File: src/rtl/apb_pkg.sv
// rtl/apb_pkg.sv - shared APB master state encoding, phase constants and width helpers
package apb_pkg;

  typedef enum logic [1:0] {
    ST_IDLE   = 2'd0,
    ST_SETUP  = 2'd1,
    ST_ACCESS = 2'd2,
    ST_RESP   = 2'd3
  } apb_state_e;

  // {psel, penable} per bus phase
  localparam logic [1:0] APB_PH_IDLE   = 2'b00;
  localparam logic [1:0] APB_PH_SETUP  = 2'b10;
  localparam logic [1:0] APB_PH_ACCESS = 2'b11;

  function automatic int strb_w(input int data_w);
    return data_w / 8;
  endfunction

  function automatic int align_bits(input int data_w);
    return (data_w <= 8) ? 0 : $clog2(data_w / 8);
  endfunction

endpackage

File: src/rtl/apb_timeout_cnt.sv
// rtl/apb_timeout_cnt.sv - ACCESS wait-state counter; hit once TIMEOUT stalled cycles are seen
module apb_timeout_cnt #(
  parameter int TIMEOUT = 16
) (
  input  logic clk,
  input  logic rstn,
  input  logic clear,
  input  logic en,
  output logic hit
);

  if (TIMEOUT == 0) begin : g_off
    assign hit = 1'b0;
  end else begin : g_on
    localparam int CW = $clog2(TIMEOUT + 1);
    logic [CW-1:0] wcnt_q, wcnt_d;

    // Counter parks at TIMEOUT; the FSM leaves ACCESS on hit anyway.
    always_comb begin
      wcnt_d = wcnt_q;
      if (clear) begin
        wcnt_d = '0;
      end else if (en && (wcnt_q != CW'(TIMEOUT))) begin
        wcnt_d = wcnt_q + CW'(1);
      end
    end

    always_ff @(posedge clk) begin
      if (!rstn) begin
        wcnt_q <= '0;
      end else begin
        wcnt_q <= wcnt_d;
      end
    end

    assign hit = (wcnt_q == CW'(TIMEOUT));
  end

endmodule

File: src/rtl/apb_master_ctrl.sv
// rtl/apb_master_ctrl.sv - APB4 master turning a valid/ready command stream into SETUP/ACCESS transfers
module apb_master_ctrl
  import apb_pkg::*;
#(
  parameter int ADDR_W    = 12,
  parameter int DATA_W    = 32,
  parameter int TIMEOUT   = 16,
  parameter int ALIGN_CHK = 1
) (
  input  logic                clk,
  input  logic                rstn,
  input  logic                cmd_valid,
  output logic                cmd_ready,
  input  logic                cmd_write,
  input  logic [ADDR_W-1:0]   cmd_addr,
  input  logic [DATA_W-1:0]   cmd_wdata,
  input  logic [DATA_W/8-1:0] cmd_strb,
  output logic                rsp_valid,
  input  logic                rsp_ready,
  output logic [DATA_W-1:0]   rsp_rdata,
  output logic                rsp_err,
  output logic                rsp_timeout,
  output logic                psel,
  output logic                penable,
  output logic [ADDR_W-1:0]   paddr,
  output logic                pwrite,
  output logic [DATA_W-1:0]   pwdata,
  output logic [DATA_W/8-1:0] pstrb,
  input  logic                pready,
  input  logic [DATA_W-1:0]   prdata,
  input  logic                pslverr,
  output logic [15:0]         err_cnt
);

  localparam int STRB_W = strb_w(DATA_W);
  localparam logic [ADDR_W-1:0] ALIGN_MASK = ADDR_W'((1 << align_bits(DATA_W)) - 1);

  apb_state_e        state_q, state_d;
  logic [ADDR_W-1:0] paddr_q, paddr_d;
  logic              pwrite_q, pwrite_d;
  logic [DATA_W-1:0] pwdata_q, pwdata_d;
  logic [STRB_W-1:0] pstrb_q, pstrb_d;
  logic              psel_q, psel_d;
  logic              penable_q, penable_d;
  logic              rsp_valid_q, rsp_valid_d;
  logic [DATA_W-1:0] rsp_rdata_q, rsp_rdata_d;
  logic              rsp_err_q, rsp_err_d;
  logic              rsp_timeout_q, rsp_timeout_d;
  logic [15:0]       err_cnt_q, err_cnt_d;

  logic accept, misaligned, tmo_clear, tmo_en, tmo_hit;

  assign accept     = cmd_valid && (state_q == ST_IDLE);
  assign misaligned = (ALIGN_CHK != 0) && ((cmd_addr & ALIGN_MASK) != '0);
  assign tmo_clear  = (state_d == ST_SETUP);
  assign tmo_en     = (state_q == ST_ACCESS) && !pready;

  apb_timeout_cnt #(.TIMEOUT(TIMEOUT)) u_tmo (
    .clk   (clk),
    .rstn  (rstn),
    .clear (tmo_clear),
    .en    (tmo_en),
    .hit   (tmo_hit)
  );

  always_ff @(posedge clk) begin
    if (!rstn) begin
      state_q       <= ST_IDLE;
      paddr_q       <= '0;
      pwrite_q      <= 1'b0;
      pwdata_q      <= '0;
      pstrb_q       <= '0;
      psel_q        <= 1'b0;
      penable_q     <= 1'b0;
      rsp_valid_q   <= 1'b0;
      rsp_rdata_q   <= '0;
      rsp_err_q     <= 1'b0;
      rsp_timeout_q <= 1'b0;
      err_cnt_q     <= '0;
    end else begin
      state_q       <= state_d;
      paddr_q       <= paddr_d;
      pwrite_q      <= pwrite_d;
      pwdata_q      <= pwdata_d;
      pstrb_q       <= pstrb_d;
      psel_q        <= psel_d;
      penable_q     <= penable_d;
      rsp_valid_q   <= rsp_valid_d;
      rsp_rdata_q   <= rsp_rdata_d;
      rsp_err_q     <= rsp_err_d;
      rsp_timeout_q <= rsp_timeout_d;
      err_cnt_q     <= err_cnt_d;
    end
  end

  always_comb begin
    state_d = state_q;
    case (state_q)
      ST_IDLE:   if (cmd_valid) state_d = misaligned ? ST_RESP : ST_SETUP;
      ST_SETUP:  state_d = ST_ACCESS;
      ST_ACCESS: if (pready || tmo_hit) state_d = ST_RESP;
      ST_RESP:   if (rsp_ready) state_d = ST_IDLE;
      default:   state_d = ST_IDLE;
    endcase
  end

  always_comb begin
    paddr_d       = paddr_q;
    pwrite_d      = pwrite_q;
    pwdata_d      = pwdata_q;
    pstrb_d       = pstrb_q;
    rsp_rdata_d   = rsp_rdata_q;
    rsp_err_d     = rsp_err_q;
    rsp_timeout_d = rsp_timeout_q;
    err_cnt_d     = err_cnt_q;
    rsp_valid_d   = (state_d == ST_RESP);

    case (state_d)
      ST_SETUP:  {psel_d, penable_d} = APB_PH_SETUP;
      ST_ACCESS: {psel_d, penable_d} = APB_PH_ACCESS;
      default:   {psel_d, penable_d} = APB_PH_IDLE;
    endcase

    // Misaligned commands never touch the bus registers, so paddr etc. keep the last transfer.
    if (accept && !misaligned) begin
      paddr_d  = cmd_addr;
      pwrite_d = cmd_write;
      pwdata_d = cmd_write ? cmd_wdata : '0;
      pstrb_d  = cmd_write ? cmd_strb : '0;
    end else if (accept) begin
      rsp_rdata_d   = '0;
      rsp_err_d     = 1'b1;
      rsp_timeout_d = 1'b0;
    end

    if (state_q == ST_ACCESS) begin
      if (pready) begin
        rsp_rdata_d   = (pwrite_q || pslverr) ? '0 : prdata;
        rsp_err_d     = pslverr;
        rsp_timeout_d = 1'b0;
      end else if (tmo_hit) begin
        rsp_rdata_d   = '0;
        rsp_err_d     = 1'b1;
        rsp_timeout_d = 1'b1;
      end
    end

    if ((state_q != ST_RESP) && (state_d == ST_RESP) && rsp_err_d && (err_cnt_q != 16'hFFFF)) begin
      err_cnt_d = err_cnt_q + 16'd1;
    end
  end

  assign cmd_ready   = (state_q == ST_IDLE);
  assign rsp_valid   = rsp_valid_q;
  assign rsp_rdata   = rsp_rdata_q;
  assign rsp_err     = rsp_err_q;
  assign rsp_timeout = rsp_timeout_q;
  assign psel        = psel_q;
  assign penable     = penable_q;
  assign paddr       = paddr_q;
  assign pwrite      = pwrite_q;
  assign pwdata      = pwdata_q;
  assign pstrb       = pstrb_q;
  assign err_cnt     = err_cnt_q;

endmodule

File: config.mk
export PLATFORM = ihp-sg13g2
export DESIGN_NAME = apb_master_ctrl
export DESIGN_NICKNAME = d
export VERILOG_FILES = /design/src/rtl/apb_pkg.sv /design/src/rtl/apb_timeout_cnt.sv /design/src/rtl/apb_master_ctrl.sv
export SDC_FILE = /design/constraint.sdc
export NUM_CORES = 1
export LEC_CHECK = 0
export ABC_CLOCK_PERIOD_IN_PS = 3700
export BUFFER_PORTS_ARGS = -buffer_cell sg13g2_buf_2
export CAP_MARGIN = 20
export CORE_MARGIN = 35
export CORE_UTILIZATION = 54
export DETAILED_ROUTE_END_ITERATION = 7
export PLACE_DENSITY = 0.87
export SLEW_MARGIN = 20
export SYNTH_ARGS = -nofsm -noshare
export SYNTH_HDL_FRONTEND = slang
export SYNTH_SLANG_ARGS = --single-unit
File: constraint.sdc
create_clock -name clk -period 3.7 [get_ports clk]
set_clock_uncertainty 0.1 [all_clocks]
set_input_delay 0.37 -clock clk [delete_from_list [all_inputs] [get_ports clk]]
set_output_delay 0.37 -clock clk [all_outputs]
set_load 0.01 [all_outputs]
== Word-level counts from Yosys, hierarchy flattened ==
Index checks and enable logic that the tools add are counted.
Word-level totals
  flip-flop bits (word level): 109
  output and inout bits: 103
Operators by class
  $add $sub $neg: 2
  eq/ne operators: 10
  multiplexer cells: 25
  bitwise operators: 1
  reduce and logical (&&, ||, !) cells: 15
Operators with widths (number)
  $mux W32: 7
  $add A16 B1 Y16 const B: 1
  $ne A16 B16 Y1 const B: 1
  $mux W1: 12
  $reduce_bool A12 Y1: 1
  $eq A2 B2 Y1 const B: 4
  $mux W2: 4
  $pmux W2 S4: 1
  $logic_and A1 B1 Y1: 7
  $add A5 B1 Y5 const B: 1
  $eq A5 B5 Y1 const B: 1
  $ne A5 B5 Y1 const B: 1
  $eq A2 B1 Y1 const B: 2
  $mux W4: 1
  $reduce_or A2 Y1: 2
  $logic_not A1 Y1: 2
  $logic_not A2 Y1: 1
  $logic_or A1 B1 Y1: 2
  $ne A2 B2 Y1 const B: 1
  $not A1 Y1: 1

== Depth between registers and ports, before layout ==
Gate-level depths: netlist of run 1.
  depth in word-level cells: 9
  depth in mapped cells: 9

== Modules after synthesis ==
Synthesis of run 1 repeated with hierarchy kept, for this count alone.
Second synthesis, totals
  cells, all modules: 485
  area, all modules: 8727.8 um2
By module, submodules not included
  apb_master_ctrl: instances 1, cells each 457, area an instance 8257.9 um2
  apb_timeout_cnt: instances 1, cells each 28, area an instance 469.9 um2

== Worst setup path before layout of run 1 ==
OpenSTA, ideal clock, no wires.
  path kind: input port to flip-flop
  from: in cmd_addr[0]
  to: reg err_cnt_q[2] (netlist: err_cnt[2])
  setup time: 0.122 ns
  arrival: 1.124 ns
  required time: 3.478 ns
  path slack: 2.354 ns
  cell stages on the path: 7
  buffers on the path: 2
  cell sequence: nor2_1 -> nand3b_1 -> and3_1 -> buf_4 -> buf_4 -> nor3_1 -> mux2_1
On the way
  longest elaborated chain between the ends: 9
  elaborated cells between the ends (all ways): 14
  classes of those cells: 1 x eq/ne; 7 x mux; 6 x reduce/logical
Ends and longest elaborated chain
  start: declaration: RTL line apb_master_ctrl.sv:15  | input logic [ADDR_W-1:0] cmd_addr,
  $reduce_bool A12 Y1 *: RTL line apb_master_ctrl.sv:54  | assign misaligned = (ALIGN_CHK != 0) && ((cmd_addr & ALIGN_MASK) != '0);
  branches (longest 6 deep; another with $pmux W2 S4)
  $logic_and A1 B1 Y1 * (2 in series): RTL line apb_master_ctrl.sv:148  | if ((state_q != ST_RESP) && (state_d == ST_RESP) && rsp_err_d && (err_cnt_q != 16'hFFFF)) begin
  end signal: assignment: RTL line apb_master_ctrl.sv:92  | err_cnt_q <= err_cnt_d;
  end: declaration: RTL line apb_master_ctrl.sv:49  | logic [15:0] err_cnt_q, err_cnt_d;
Every way passes the cells marked *.
A chain may end at the register's enable or synchronous reset.

== Final worst setup path of run 1 ==
  from: reg u_tmo.g_on.wcnt_q[0]
  to: reg rsp_rdata_q[6] (netlist: rsp_rdata[6])
On the way
  longest elaborated chain between the ends: 4
Ends and longest elaborated chain
  start: declaration: RTL line apb_timeout_cnt.sv:16  | logic [CW-1:0] wcnt_q, wcnt_d;
  start signal: assignment: RTL line apb_timeout_cnt.sv:32  | wcnt_q <= wcnt_d;
  $eq A5 B5 Y1: RTL line apb_timeout_cnt.sv:36  | assign hit = (wcnt_q == CW'(TIMEOUT));
  $mux W32: RTL line apb_master_ctrl.sv:141  | end else if (tmo_hit) begin
  $mux W32: RTL line apb_master_ctrl.sv:137  | if (pready) begin
  $mux W32: RTL line apb_master_ctrl.sv:136  | if (state_q == ST_ACCESS) begin
  end signal: assignment: RTL line apb_master_ctrl.sv:89  | rsp_rdata_q <= rsp_rdata_d;
  end: declaration: RTL line apb_master_ctrl.sv:46  | logic [DATA_W-1:0] rsp_rdata_q, rsp_rdata_d;
Every way passes these cells.

==> run summary, run 1 <==
FLOW RUN
-------------------------------------------------------------------------------------
MaxCap Viol Count                                                                   0

GLOBAL ROUTE
-------------------------------------------------------------------------------------
Wire length of the first global-routing pass                                 32300 um
Total Routing Usage GR                                                         0.0759
Vias in the first global route                                                   4147
Initial antenna violation count                                                     0
Maximum number of pins on one net before global-route repair                       17
Total grt overflow                                                                  0

LAYOUT
-------------------------------------------------------------------------------------
Number of filler cells placed in the layout                                       639
Multi-input logic area                                                     2640 sq um
Number of inserted diodes                                                           0
Number of standard cells in the final layout excluding fillers                    769
Area growth syn-to-layout                                                       34.5%
Register area                                                              5340 sq um
Final nets                                                                        855
Share of layout cells above drive strength 1                                    0.269

CLOCK NETWORK
-------------------------------------------------------------------------------------
Number of buffers on the longest clock path                                         2
Clock Sink Count                                                                  109
CTS resizes                                                                         0
Root Driver                                                                     buf_4
TritonCTS Buffers                                                                  17
Setup fix buffers added after clock tree synthesis                                  0
Clock Latency Late Sink                                                       0.33 ns
Clock-pin slew on the worst setup and hold paths                              0.04 ns
Hold bufs inserted after CTS                                                        0
CTS H-Tree Depth                                                                    4
CTS tree                                                                         done

SETUP PATH
-------------------------------------------------------------------------------------
Startpoint class of the critical path                                            flop
Critical-path maximum fanout                                                        8
Critical Path Sink Type                                                          flop
Required time worst endpoint                                                  3.81 ns
Critical path type                                                       flop to flop
Worst Path Arrival                                                            2.13 ns

STATUS
-------------------------------------------------------------------------------------
Status                                                                   complete, but fails checks
Violated checks                                                          max-fanout violations

DETAILED ROUTING
-------------------------------------------------------------------------------------
Total vias in the final route                                                    4120
Detailed-routing iteration count for the pre-antenna-repair pass                    4
Final wirelength                                                             22500 um
Count of routing violations after the opening detailed-route iteration            282
Ratio of routed vias to standard cells                                           5.36
Routed wirelength normalized by instance count                                29.2 um
Number of design rule violations left after detail routing                          0
Number of nets still failing antenna checks after routing                           0

DIE
-------------------------------------------------------------------------------------
Horizontal die dimension                                                       195 um
Die span in y                                                                  195 um
Full die area                                                             38200 sq um
I/O pin count                                                                     190
Starting Density                                                                0.560
N_taps                                                                              0
Core area                                                                 15200 sq um
# rows                                                                             32

TIMING
-------------------------------------------------------------------------------------
Unrepaired setup endpoints after global routing                                    no
Count of final setup violators                                                      0
F_max                                                                         495 MHz
Transition at the pin with the smallest max-transition slack                 0.449 ns
Worst slew margin relative to its limit                                         0.821
Max-fanout violation count                                                          1
Hold Violations, Final                                                              0
Minimum period implied by the final worst setup slack                         2.02 ns
Sum of negative setup slack                                                      0 ns
Final Slew Violations                                                               0
Fin crit share                                                                  0.546

PLACE
-------------------------------------------------------------------------------------
Placed cells                                                                      749
Buffers on Ports                                                                  189
Detail Placement HPWL                                                        19100 um
Weighted congestion at the end of routability-driven global placement           0.602

SYNTH
-------------------------------------------------------------------------------------
Yosys reg bits                                                                    109
Post-synth top flop                                                          dfrbpq_1
Count of mapped cells out of synthesis                                            446
Proportion of synthesized chip area in sequential cells                         0.630
Mapped Avg Cell Area                                                       19.0 sq um
Synth warn                                                                          1
Library cells used by synthesis                                                    27
Cell area after synthesis                                                  8480 sq um

POWER
-------------------------------------------------------------------------------------
Peak supply drop                                                              5440 uV
Pwr dens                                                                  211 nW/um^2
Static leakage                                                               0.307 uW
Total power draw                                                              2410 uW

MIN PATH
-------------------------------------------------------------------------------------
Worst min-delay path class                                               input pin to flop

==> state kept, by name, indices dropped and copies added (netlist names) <==
register	cells
rsp_rdata	32
pwrite	1
paddr	12
pwdata	32
err_cnt	16
state_q	2
u_tmo.g_on.wcnt_q	5
rsp_valid	1
psel	1
rsp_err	1
pstrb	4
rsp_timeout	1
penable	1
==> layout make-up <==
cell class | count | share of cell area
Clock inverter | 3 | 0.00143
Clock buffer | 17 | 0.0344
Timing Repair Buffer | 223 | 0.172
Inverter | 48 | 0.0229
Tie cell | 109 | 0.0694
Sequential cell | 109 | 0.468
Multi-Input combinational cell | 260 | 0.232
==> synth_stat cells (all sizes together) (4+ instances only) <==
cell type,number,share of area
dfrbpq,109,0.63
a22oi,68,0.087
nor2,58,0.050
inv,48,0.031
buf,28,0.027
and2,26,0.028
mux2,20,0.043
nand2,13,0.011
a21oi,12,0.013
nor3,12,0.013
nand3,8,0.0086
nor4,7,0.0090
nand4,6,0.0077
o21ai,5,0.0053
and4,4,0.0071
nand2b,4,0.0043
nand3b,4,0.0060
==> worst paths after layout <==
kind | from | slack (ns) | depth (start not counted) | to
hold reg to reg | paddr[0] | 0.18 | 1 | paddr[0]
hold / removal | cmd_wdata[14] | 0.11 | 3 | pwdata[14]
setup / recovery | u_tmo.g_on.wcnt_q[0] | 1.68 | 10 | rsp_rdata[6]
setup reg to reg | u_tmo.g_on.wcnt_q[0] | 1.68 | 10 | rsp_rdata[6]
==> cells in the final DEF, fill, tap and decap left out <==
cell / instances
xor2_1: 3
buf_4: 1
and3_1: 1
nand4_1: 6
nor2b_1: 3
a221oi_1: 2
dfrbpq_1: 109
nand2b_1: 4
nor2_1: 58
a21oi_1: 12
buf_2: 189
mux2_1: 20
nor3_1: 12
a21o_1: 3
o21ai_1: 5
nand3_1: 8
and2_1: 26
tiehi: 109
nor4_1: 7
nand2_1: 13
xnor2_1: 1
buf_8: 16
and4_1: 3
buf_1: 34
inv_1: 51
and4_2: 1
nand3b_1: 4
a22oi_1: 68
==> critical path, cell delays in order, from the launching register on <==
cell	delay, ns
dfrbpq_1	0.21
nor4_1	0.28
nand3_1	0.17
and3_1	0.19
buf_1	0.17
buf_1	0.15
buf_1	0.14
buf_1	0.15
buf_1	0.16
a22oi_1	0.13
nor2_1	0.05
==> per-stage QoR <==
stage / util / hold slack, ns / worst slack [ns] / cell area [sq um]
2_1_floorplan: - / 0.181 / 2.35 / 9270
3_3_place_gp: 0.726 / 0.165 / 1.60 / 11000
3_5_place_dp: 0.726 / 0.174 / 1.55 / 11000
4_1_cts: 0.753 / 0.0945 / 1.69 / 11400
5_1_grt: 0.753 / 0.0829 / 1.46 / 11400
6_report: 0.753 / 0.114 / 1.68 / 11400
==> layer usage <==
layer   GRT usage  routed length [um]
Metal2      0.201               12900
Metal3      0.112                9060
Metal5          0                   0
Metal4          0                 498
==> cells by family (layout without fill, tap and decap cells) <==
logic type      after synthesis  in the layout  share of synthesized area
simple gates                146            146                      0.149
flops                       109            109                      0.630
compound gates               90             90                      0.113
buf+inv                      76            291                     0.0580
mux                          20             20                     0.0428
xor+xnor                      4              4                    0.00685
other cells                   1            109                   0.000856
==> report_power, final <==
part	switching [uW]	total [uW]	internal, uW
combinational	98.2	165	67.2
clock	266	595	329
sequential	13.4	1650	1630
total	377	2410	2030
Note: power is estimated with default switching activity, not from simulation.
==> run 2, diff against run 1 <==
ABC_AREA = 1   (was default)
ABC_CLOCK_PERIOD_IN_PS = 1680   (was 3700)
CORE_UTILIZATION = 45   (was 54)
PLACE_DENSITY = 0.77   (was 0.87)
clock period = 1.68 ns   (was 3.7 ns; I/O delays follow)
==> run summary, run 2 <==
TIMING
-------------------------------------------------------------------------------------
Count of final setup violators                                                      0   unchanged
Transition at the pin with the smallest max-transition slack                 0.236 ns   was 0.449 ns
Sum of negative setup slack                                                      0 ns   unchanged
Max-fanout violation count                                                          1   unchanged
Final Slew Violations                                                               0   unchanged
Hold Violations, Final                                                              0   unchanged
Minimum period implied by the final worst setup slack                         1.66 ns   was 2.02 ns
Fin crit share                                                                  0.987   was 0.546
F_max                                                                         603 MHz   was 495 MHz
Worst slew margin relative to its limit                                         0.906   was 0.821
Unrepaired setup endpoints after global routing                                   yes   was no

CLOCK NETWORK
-------------------------------------------------------------------------------------
Clock-pin slew on the worst setup and hold paths                              0.04 ns   about the same
CTS H-Tree Depth                                                                    4   unchanged
Number of buffers on the longest clock path                                         2   unchanged
Root Driver                                                                     buf_4   unchanged
Clock Sink Count                                                                  109   unchanged
TritonCTS Buffers                                                                  17   unchanged
CTS tree                                                                         done   unchanged
Clock Latency Late Sink                                                       0.34 ns   was 0.33 ns

STATUS
-------------------------------------------------------------------------------------
Violated checks                                                          max-fanout violations   unchanged
Status                                                                   complete, but fails checks   unchanged

SYNTH
-------------------------------------------------------------------------------------
Top cells by area, synth                                                 dfrbpq_1, nand2_1, o21ai_1, nor2_1, inv_1   was dfrbpq_1, a22oi_1, nor2_1, mux2_1, inv_1
Share of Yosys cell area claimed by the top area cell type                      0.624   was 0.630
Biggest area consumer among synthesized cells                                dfrbpq_1   unchanged
Post-synth top flop                                                          dfrbpq_1   unchanged
Mapped Avg Cell Area                                                       17.1 sq um   was 19.0 sq um
Library cells used by synthesis                                                    23   was 27
Synth warn                                                                          1   unchanged
Most repeated cell in the gate-level netlist after synthesis                 dfrbpq_1   unchanged
Cell area after synthesis                                                  8560 sq um   was 8480 sq um
Yosys reg bits                                                                    109   unchanged
Most instantiated cells after synthesis                                  dfrbpq_1, nand2_1, inv_1   was dfrbpq_1, a22oi_1, nor2_1
Count of mapped cells out of synthesis                                            501   was 446
Proportion of synthesized chip area in sequential cells                         0.624   was 0.630

MIN PATH
-------------------------------------------------------------------------------------
Worst min-delay path class                                               input pin to flop   unchanged
Hold path start                                                                pready   was cmd_wdata[14]
Hold Path End                                                             rsp_timeout   was pwdata[14]
Worst Hold Path Cells                                                               4   was 3

DETAILED ROUTING
-------------------------------------------------------------------------------------
Number of nets still failing antenna checks after routing                           0   unchanged
Detailed-routing iteration count for the pre-antenna-repair pass                    4   unchanged
Total vias in the final route                                                    4808   was 4120
Metal3 wire length                                                           11900 um   was 9060 um
DR top layer                                                                   Metal5   was Metal4
Number of design rule violations left after detail routing                          0   unchanged
Final wirelength                                                             26100 um   was 22500 um
Ratio of routed vias to standard cells                                           5.11   was 5.36
Routed wirelength normalized by instance count                                27.8 um   was 29.2 um
Routed length on Metal2                                                      13400 um   was 12900 um
Count of routing violations after the opening detailed-route iteration            276   was 282
Detailed-routed wire length on Metal4                                          806 um   was 498 um

POWER
-------------------------------------------------------------------------------------
Relative contribution of sequential cells to total power                        0.637   was 0.684
Share of total power in combinational logic                                     0.115   was 0.069
Peak supply drop                                                              8450 uV   was 5440 uV
Static leakage                                                               0.422 uW   was 0.307 uW
Internal power                                                                4770 uW   was 2030 uW
Total power draw                                                              5810 uW   was 2410 uW
Pwr dens                                                                  441 nW/um^2   was 211 nW/um^2
Net switching fraction of the power                                             0.178   was 0.157
Clock share of power                                                            0.248   was 0.247
Switching power total                                                         1040 uW   was 377 uW

LAYOUT
-------------------------------------------------------------------------------------
Number of filler cells placed in the layout                                       774   was 639
Most used cells in the layout excluding fill and tap cells               buf_2, tiehi, dfrbpq_1   was buf_2, dfrbpq_1, tiehi
Area growth syn-to-layout                                                       53.6%   was 34.5%
Register area                                                              5350 sq um   was 5340 sq um
Final nets                                                                       1016   was 855
Share of layout cells above drive strength 1                                    0.256   was 0.269
Number of inserted diodes                                                           0   unchanged
Multi-input logic area                                                     2620 sq um   was 2640 sq um
Design area                                                               13200 sq um   was 11400 sq um
Commonest non-fill, non-tap cell in the layout                                  buf_2   unchanged

PLACE
-------------------------------------------------------------------------------------
Weighted congestion at the end of routability-driven global placement           0.625   was 0.602
Buffers on Ports                                                                  189   unchanged
Area after DPL                                                            11200 sq um   was 11000 sq um
Detail Placement HPWL                                                        19100 um   about the same

SETUP PATH
-------------------------------------------------------------------------------------
Critical R2R Launch                                                        err_cnt[0]   was u_tmo.g_on.wcnt_q[0]
Internal reg-to-reg setup slack                                               0.02 ns   was 1.68 ns
Worst Path Arrival                                                            1.77 ns   was 2.13 ns
Startpoint class of the critical path                                            flop   unchanged
Critical-path maximum fanout                                                        4   was 8
Reg2reg path depth                                                                 11   was 10
Critical Path Sink Type                                                          flop   unchanged
Critical path type                                                       flop to flop   unchanged
Required time worst endpoint                                                  1.79 ns   was 3.81 ns
Reg2Reg Capture Point                                                     err_cnt[11]   was rsp_rdata[6]

DIE
-------------------------------------------------------------------------------------
Full die area                                                             43200 sq um   was 38200 sq um
N_taps                                                                              0   unchanged
Starting Density                                                                0.470   was 0.560
Horizontal die dimension                                                       208 um   was 195 um
Die span in y                                                                  208 um   was 195 um
# rows                                                                             35   was 32
I/O pin count                                                                     190   unchanged
Core area                                                                 18200 sq um   was 15200 sq um

GLOBAL ROUTE
-------------------------------------------------------------------------------------
Maximum number of pins on one net before global-route repair                       17   unchanged
Total Routing Usage GR                                                         0.0777   was 0.0759
Wire length of the first global-routing pass                                 36700 um   was 32300 um
Initial antenna violation count                                                     0   unchanged
Total grt overflow                                                                  0   unchanged
Vias in the first global route                                                   4771   was 4147

FLOW RUN
-------------------------------------------------------------------------------------
MaxCap Viol Count                                                                   0   unchanged

==> run 2: kinds of logic (layout without fill, tap and decap cells) <==
kind of cell,count (synthesis),after routing,synth area share
compound gates,98,98,0.111
xor+xnor,12,12,0.0203
buf+inv,97,429,0.0714
flops,109,109,0.624
other cells,1,109,0.000848
simple gates,184,184,0.173
==> run 2: worst max path at each step <==
stage | from | end | slack, ns | cells after the start
global placement | err_cnt[1] | err_cnt[9] | 0.08 | 12
floorplan | err_cnt[1] | err_cnt[10] | -0.05 | 11
global route | err_cnt[0] | err_cnt[11] | -0.14 | 11
detailed placement | err_cnt[1] | err_cnt[8] | 0.001 | 12
finish | err_cnt[0] | err_cnt[11] | 0.02 | 11
CTS | err_cnt[1] | err_cnt[8] | 0.02 | 11
==> run 2: repair_timing <==
action,CTS,global route
hold buffers,81,0
pin swaps,0,1
setup buffers,3,11
hold endpoints to repair,83,0
endpoints found under the setup margin,1,21
gates resized for setup,0,15
==> run 2: through the flow <==
stage / setup WS, ns / std cells / utilization / hold WS, ns
after floorplan: -0.0549 / 609 / - / 0.164
after global placement: 0.0780 / 815 / 0.613 / 0.166
after detailed placement: 0.00136 / 815 / 0.613 / 0.169
after CTS: 0.0245 / 930 / 0.714 / 0.00499
after global routing: -0.145 / 941 / 0.722 / 0.00492
final: 0.0225 / 941 / 0.722 / 0.0180
==> run 2: power by group through the flow <==
stage / clock network [uW] / logic (uW) / registers, uW
after CTS: 1480 / 622 / 3700
after global routing: 1570 / 731 / 3700
after detailed placement: 0 / 498 / 3740
final: 1440 / 668 / 3700
after global placement: 0 / 488 / 3730
after floorplan: 0 / 256 / 3750
==> run 2: critical path: stages (launching register included) <==
cell and delay (ns):
dfrbpq_2 0.20, nand2_2 0.07, nor3_2 0.09, nand4_1 0.15, nor3_2 0.11, nand4_1 0.17
nor3_2 0.13, nand3_1 0.15, nand2_2 0.12, buf_2 0.11, nand2_1 0.06, a21oi_1 0.07
==> run 2: area by class of cell <==
type,count,share of cell area
tie cells,109,0.0601
multi-input cells,294,0.199
inverters,72,0.0313
repair buffers,326,0.266
clock inverters,3,0.00124
clock buffers,28,0.0359
flip-flops and latches,109,0.406
==> run 2: metal layers <==
layer / GRT usage / vias up
Metal3: 0.126 / 141
Metal5: 0 / -
Metal1: - / 2456
Metal4: 0.00275 / 2
Metal2: 0.188 / 2209
==> run 3, diff against run 2 <==
HOLD_SLACK_MARGIN = 0.12   (was default)
==> run summary, run 3 (synthesis results as in run 2) <==
STATUS
-------------------------------------------------------------------------------------
Status                                                                   complete, but fails checks   unchanged
Violated checks                                                          max-fanout violations   unchanged

DETAILED ROUTING
-------------------------------------------------------------------------------------
Count of routing violations after the opening detailed-route iteration            315   was 276
Number of design rule violations left after detail routing                          0   unchanged
Total vias in the final route                                                    4862   was 4808
Final wirelength                                                             26300 um   was 26100 um
Routed wirelength normalized by instance count                                27.8 um   about the same
Ratio of routed vias to standard cells                                           5.13   was 5.11
DR top layer                                                                   Metal4   was Metal5
Number of nets still failing antenna checks after routing                           0   unchanged
Detailed-routing iteration count for the pre-antenna-repair pass                    4   unchanged
Routed length on Metal2                                                      13300 um   was 13400 um
Detailed-routed wire length on Metal4                                          907 um   was 806 um
Metal3 wire length                                                           12100 um   was 11900 um

SETUP PATH
-------------------------------------------------------------------------------------
Internal reg-to-reg setup slack                                             0.0006 ns   was 0.02 ns
Critical-path maximum fanout                                                        8   was 4
Reg2Reg Capture Point                                                      err_cnt[8]   was err_cnt[11]
Worst-path cell with the longest stage delay                                 dfrbpq_2   unchanged
Required time worst endpoint                                                  1.79 ns   about the same
Startpoint class of the critical path                                            flop   unchanged
Reg2reg path depth                                                                 12   was 11
Critical R2R Launch                                                        err_cnt[0]   unchanged
Critical Path Sink Type                                                          flop   unchanged
Series of cell instances along the critical path                         nand2_2, nor3_2, nand4_1, nor3_2, nand4_1, nor3_2, nand3_1, buf_1, buf_4, nand3_1, nand2_1, nor2_2   was nand2_2, nor3_2, nand4_1, nor3_2, nand4_1, nor3_2, nand3_1, nand2_2, buf_2, nand2_1, a21oi_1
Largest stage delay on the critical path                                      0.20 ns   about the same
CP bufs+invs                                                                        2   was 1
Critical path type                                                       flop to flop   unchanged
Worst path top cell family by delay                                      simple AND/OR/NAND/NOR gates   unchanged
Worst Path Arrival                                                            1.79 ns   was 1.77 ns
Most frequent cell on the critical path                                        nor3_2   unchanged

GLOBAL ROUTE
-------------------------------------------------------------------------------------
Wire length of the first global-routing pass                                 36900 um   was 36700 um
Total Routing Usage GR                                                         0.0780   was 0.0777
Vias in the first global route                                                   4809   was 4771
Maximum number of pins on one net before global-route repair                       17   unchanged
Initial antenna violation count                                                     0   unchanged
Total grt overflow                                                                  0   unchanged

POWER
-------------------------------------------------------------------------------------
Switching power total                                                         1040 uW   about the same
Internal power                                                                4790 uW   was 4770 uW
Net switching fraction of the power                                             0.179   was 0.178
Total power draw                                                              5840 uW   was 5810 uW
Pwr dens                                                                  438 nW/um^2   was 441 nW/um^2
Relative contribution of sequential cells to total power                        0.634   was 0.637
Peak supply drop                                                              8380 uV   was 8450 uV
Share of total power in combinational logic                                     0.119   was 0.115
Static leakage                                                               0.417 uW   was 0.422 uW
Clock share of power                                                            0.247   was 0.248

LAYOUT
-------------------------------------------------------------------------------------
Commonest non-fill, non-tap cell in the layout                                  buf_2   unchanged
Final core occ                                                                  0.731   was 0.722
Final nets                                                                       1022   was 1016
Number of inserted diodes                                                           0   unchanged
Multi-input logic area                                                     2660 sq um   was 2620 sq um
Share of layout cells above drive strength 1                                    0.266   was 0.256
Register area                                                              5350 sq um   unchanged
Number of filler cells placed in the layout                                       758   was 774
Design area                                                               13300 sq um   was 13200 sq um
Most used cells in the layout excluding fill and tap cells               buf_2, tiehi, dfrbpq_1   unchanged
Area growth syn-to-layout                                                       55.5%   was 53.6%

TIMING
-------------------------------------------------------------------------------------
Count of final setup violators                                                      0   unchanged
Fin crit share                                                                   1.00   was 0.987
Worst slew margin relative to its limit                                         0.909   was 0.906
Unrepaired setup endpoints after global routing                                   yes   unchanged
Minimum period implied by the final worst setup slack                         1.68 ns   was 1.66 ns
Smallest hold slack                                                          0.143 ns   was 0.0180 ns
Max-fanout violation count                                                          1   unchanged
Sum of negative setup slack                                                      0 ns   unchanged
Hold Violations, Final                                                              0   unchanged
Transition at the pin with the smallest max-transition slack                 0.228 ns   was 0.236 ns
Final Slew Violations                                                               0   unchanged
F_max                                                                         595 MHz   was 603 MHz

CLOCK NETWORK
-------------------------------------------------------------------------------------
Number of buffers on the longest clock path                                         2   unchanged
TritonCTS Buffers                                                                  17   unchanged
CTS tree                                                                         done   unchanged
Clock Latency Late Sink                                                       0.33 ns   was 0.34 ns
Root Driver                                                                     buf_4   unchanged
Clock Sink Count                                                                  109   unchanged
CTS H-Tree Depth                                                                    4   unchanged
Clock-pin slew on the worst setup and hold paths                              0.04 ns   about the same

PLACE
-------------------------------------------------------------------------------------
Weighted congestion at the end of routability-driven global placement           0.625   unchanged
Buffers on Ports                                                                  189   unchanged
Detail Placement HPWL                                                        19100 um   unchanged
Area after DPL                                                            11200 sq um   unchanged

DIE
-------------------------------------------------------------------------------------
Horizontal die dimension                                                       208 um   unchanged
Starting Density                                                                0.470   unchanged
# rows                                                                             35   unchanged
Die span in y                                                                  208 um   unchanged
I/O pin count                                                                     190   unchanged
N_taps                                                                              0   unchanged
Core area                                                                 18200 sq um   unchanged
Full die area                                                             43200 sq um   unchanged

MIN PATH
-------------------------------------------------------------------------------------
Worst Hold Path Cells                                                               4   unchanged
Hold path start                                                             cmd_write   was pready
Worst min-delay path class                                               input pin to flop   unchanged
Hold Path End                                                                  pwrite   was rsp_timeout

FLOW RUN
-------------------------------------------------------------------------------------
MaxCap Viol Count                                                                   0   unchanged

## run 3: worst max-delay path by stage
stage	startpoint	endpoint	slack, ns	cells after the start
finish	err_cnt[0]	err_cnt[8]	0.0006	12
CTS	state_q[0]	rsp_rdata[31]	0.01	9
detailed placement	err_cnt[1]	err_cnt[8]	0.001	12
global placement	err_cnt[1]	err_cnt[9]	0.08	12
floorplan	err_cnt[1]	err_cnt[10]	-0.05	11
global route	err_cnt[0]	err_cnt[8]	-0.12	12
## run 3: area by class of cell
type | count | share of cell area
flip-flops and latches | 109 | 0.402
inverters | 72 | 0.0309
clock inverters | 3 | 0.00123
repair buffers | 332 | 0.272
multi-input cells | 294 | 0.200
tie cells | 109 | 0.0594
clock buffers | 28 | 0.0354
## run 3: repair_timing
action / CTS / global route
hold buffers: 88 / 1
pin swaps: 0 / 3
setup buffers: 3 / 9
setup endpoints to repair: 1 / 21
gates resized for setup: 0 / 26
hold endpoints to repair: 102 / 2
## run 3: worst reg2reg max path, stage by stage, from the launching register on
cell and delay [ns]:
dfrbpq_2 0.20, nand2_2 0.07, nor3_2 0.09, nand4_1 0.16
nor3_2 0.11, nand4_1 0.18, nor3_2 0.13, nand3_1 0.15
buf_1 0.11, buf_4 0.09, nand3_1 0.04, nand2_1 0.07
nor2_2 0.07
## run 3: stage by stage
step / cells / setup WS (ns)
finish: 947 / 0.000570
global route: 947 / -0.122
CTS: 937 / 0.0126
detailed placement: 815 / 0.00136
global placement: 815 / 0.0780
floorplan: 609 / -0.0549
## run 3: power by group through the flow
stage          clock (uW)  combinational, uW  sequential [uW]
2_1_floorplan           0                256             3750
3_3_place_gp            0                488             3730
3_5_place_dp            0                498             3740
4_1_cts              1480                634             3700
5_1_grt              1570                760             3700
6_report             1440                696             3700
## run 3: per-layer routing
layer / global-route usage / vias to the layer above
Metal4: 0.00275 / 0
Metal3: 0.127 / 147
Metal2: 0.189 / 2248
Metal1: - / 2467
Metal5: 0 / -
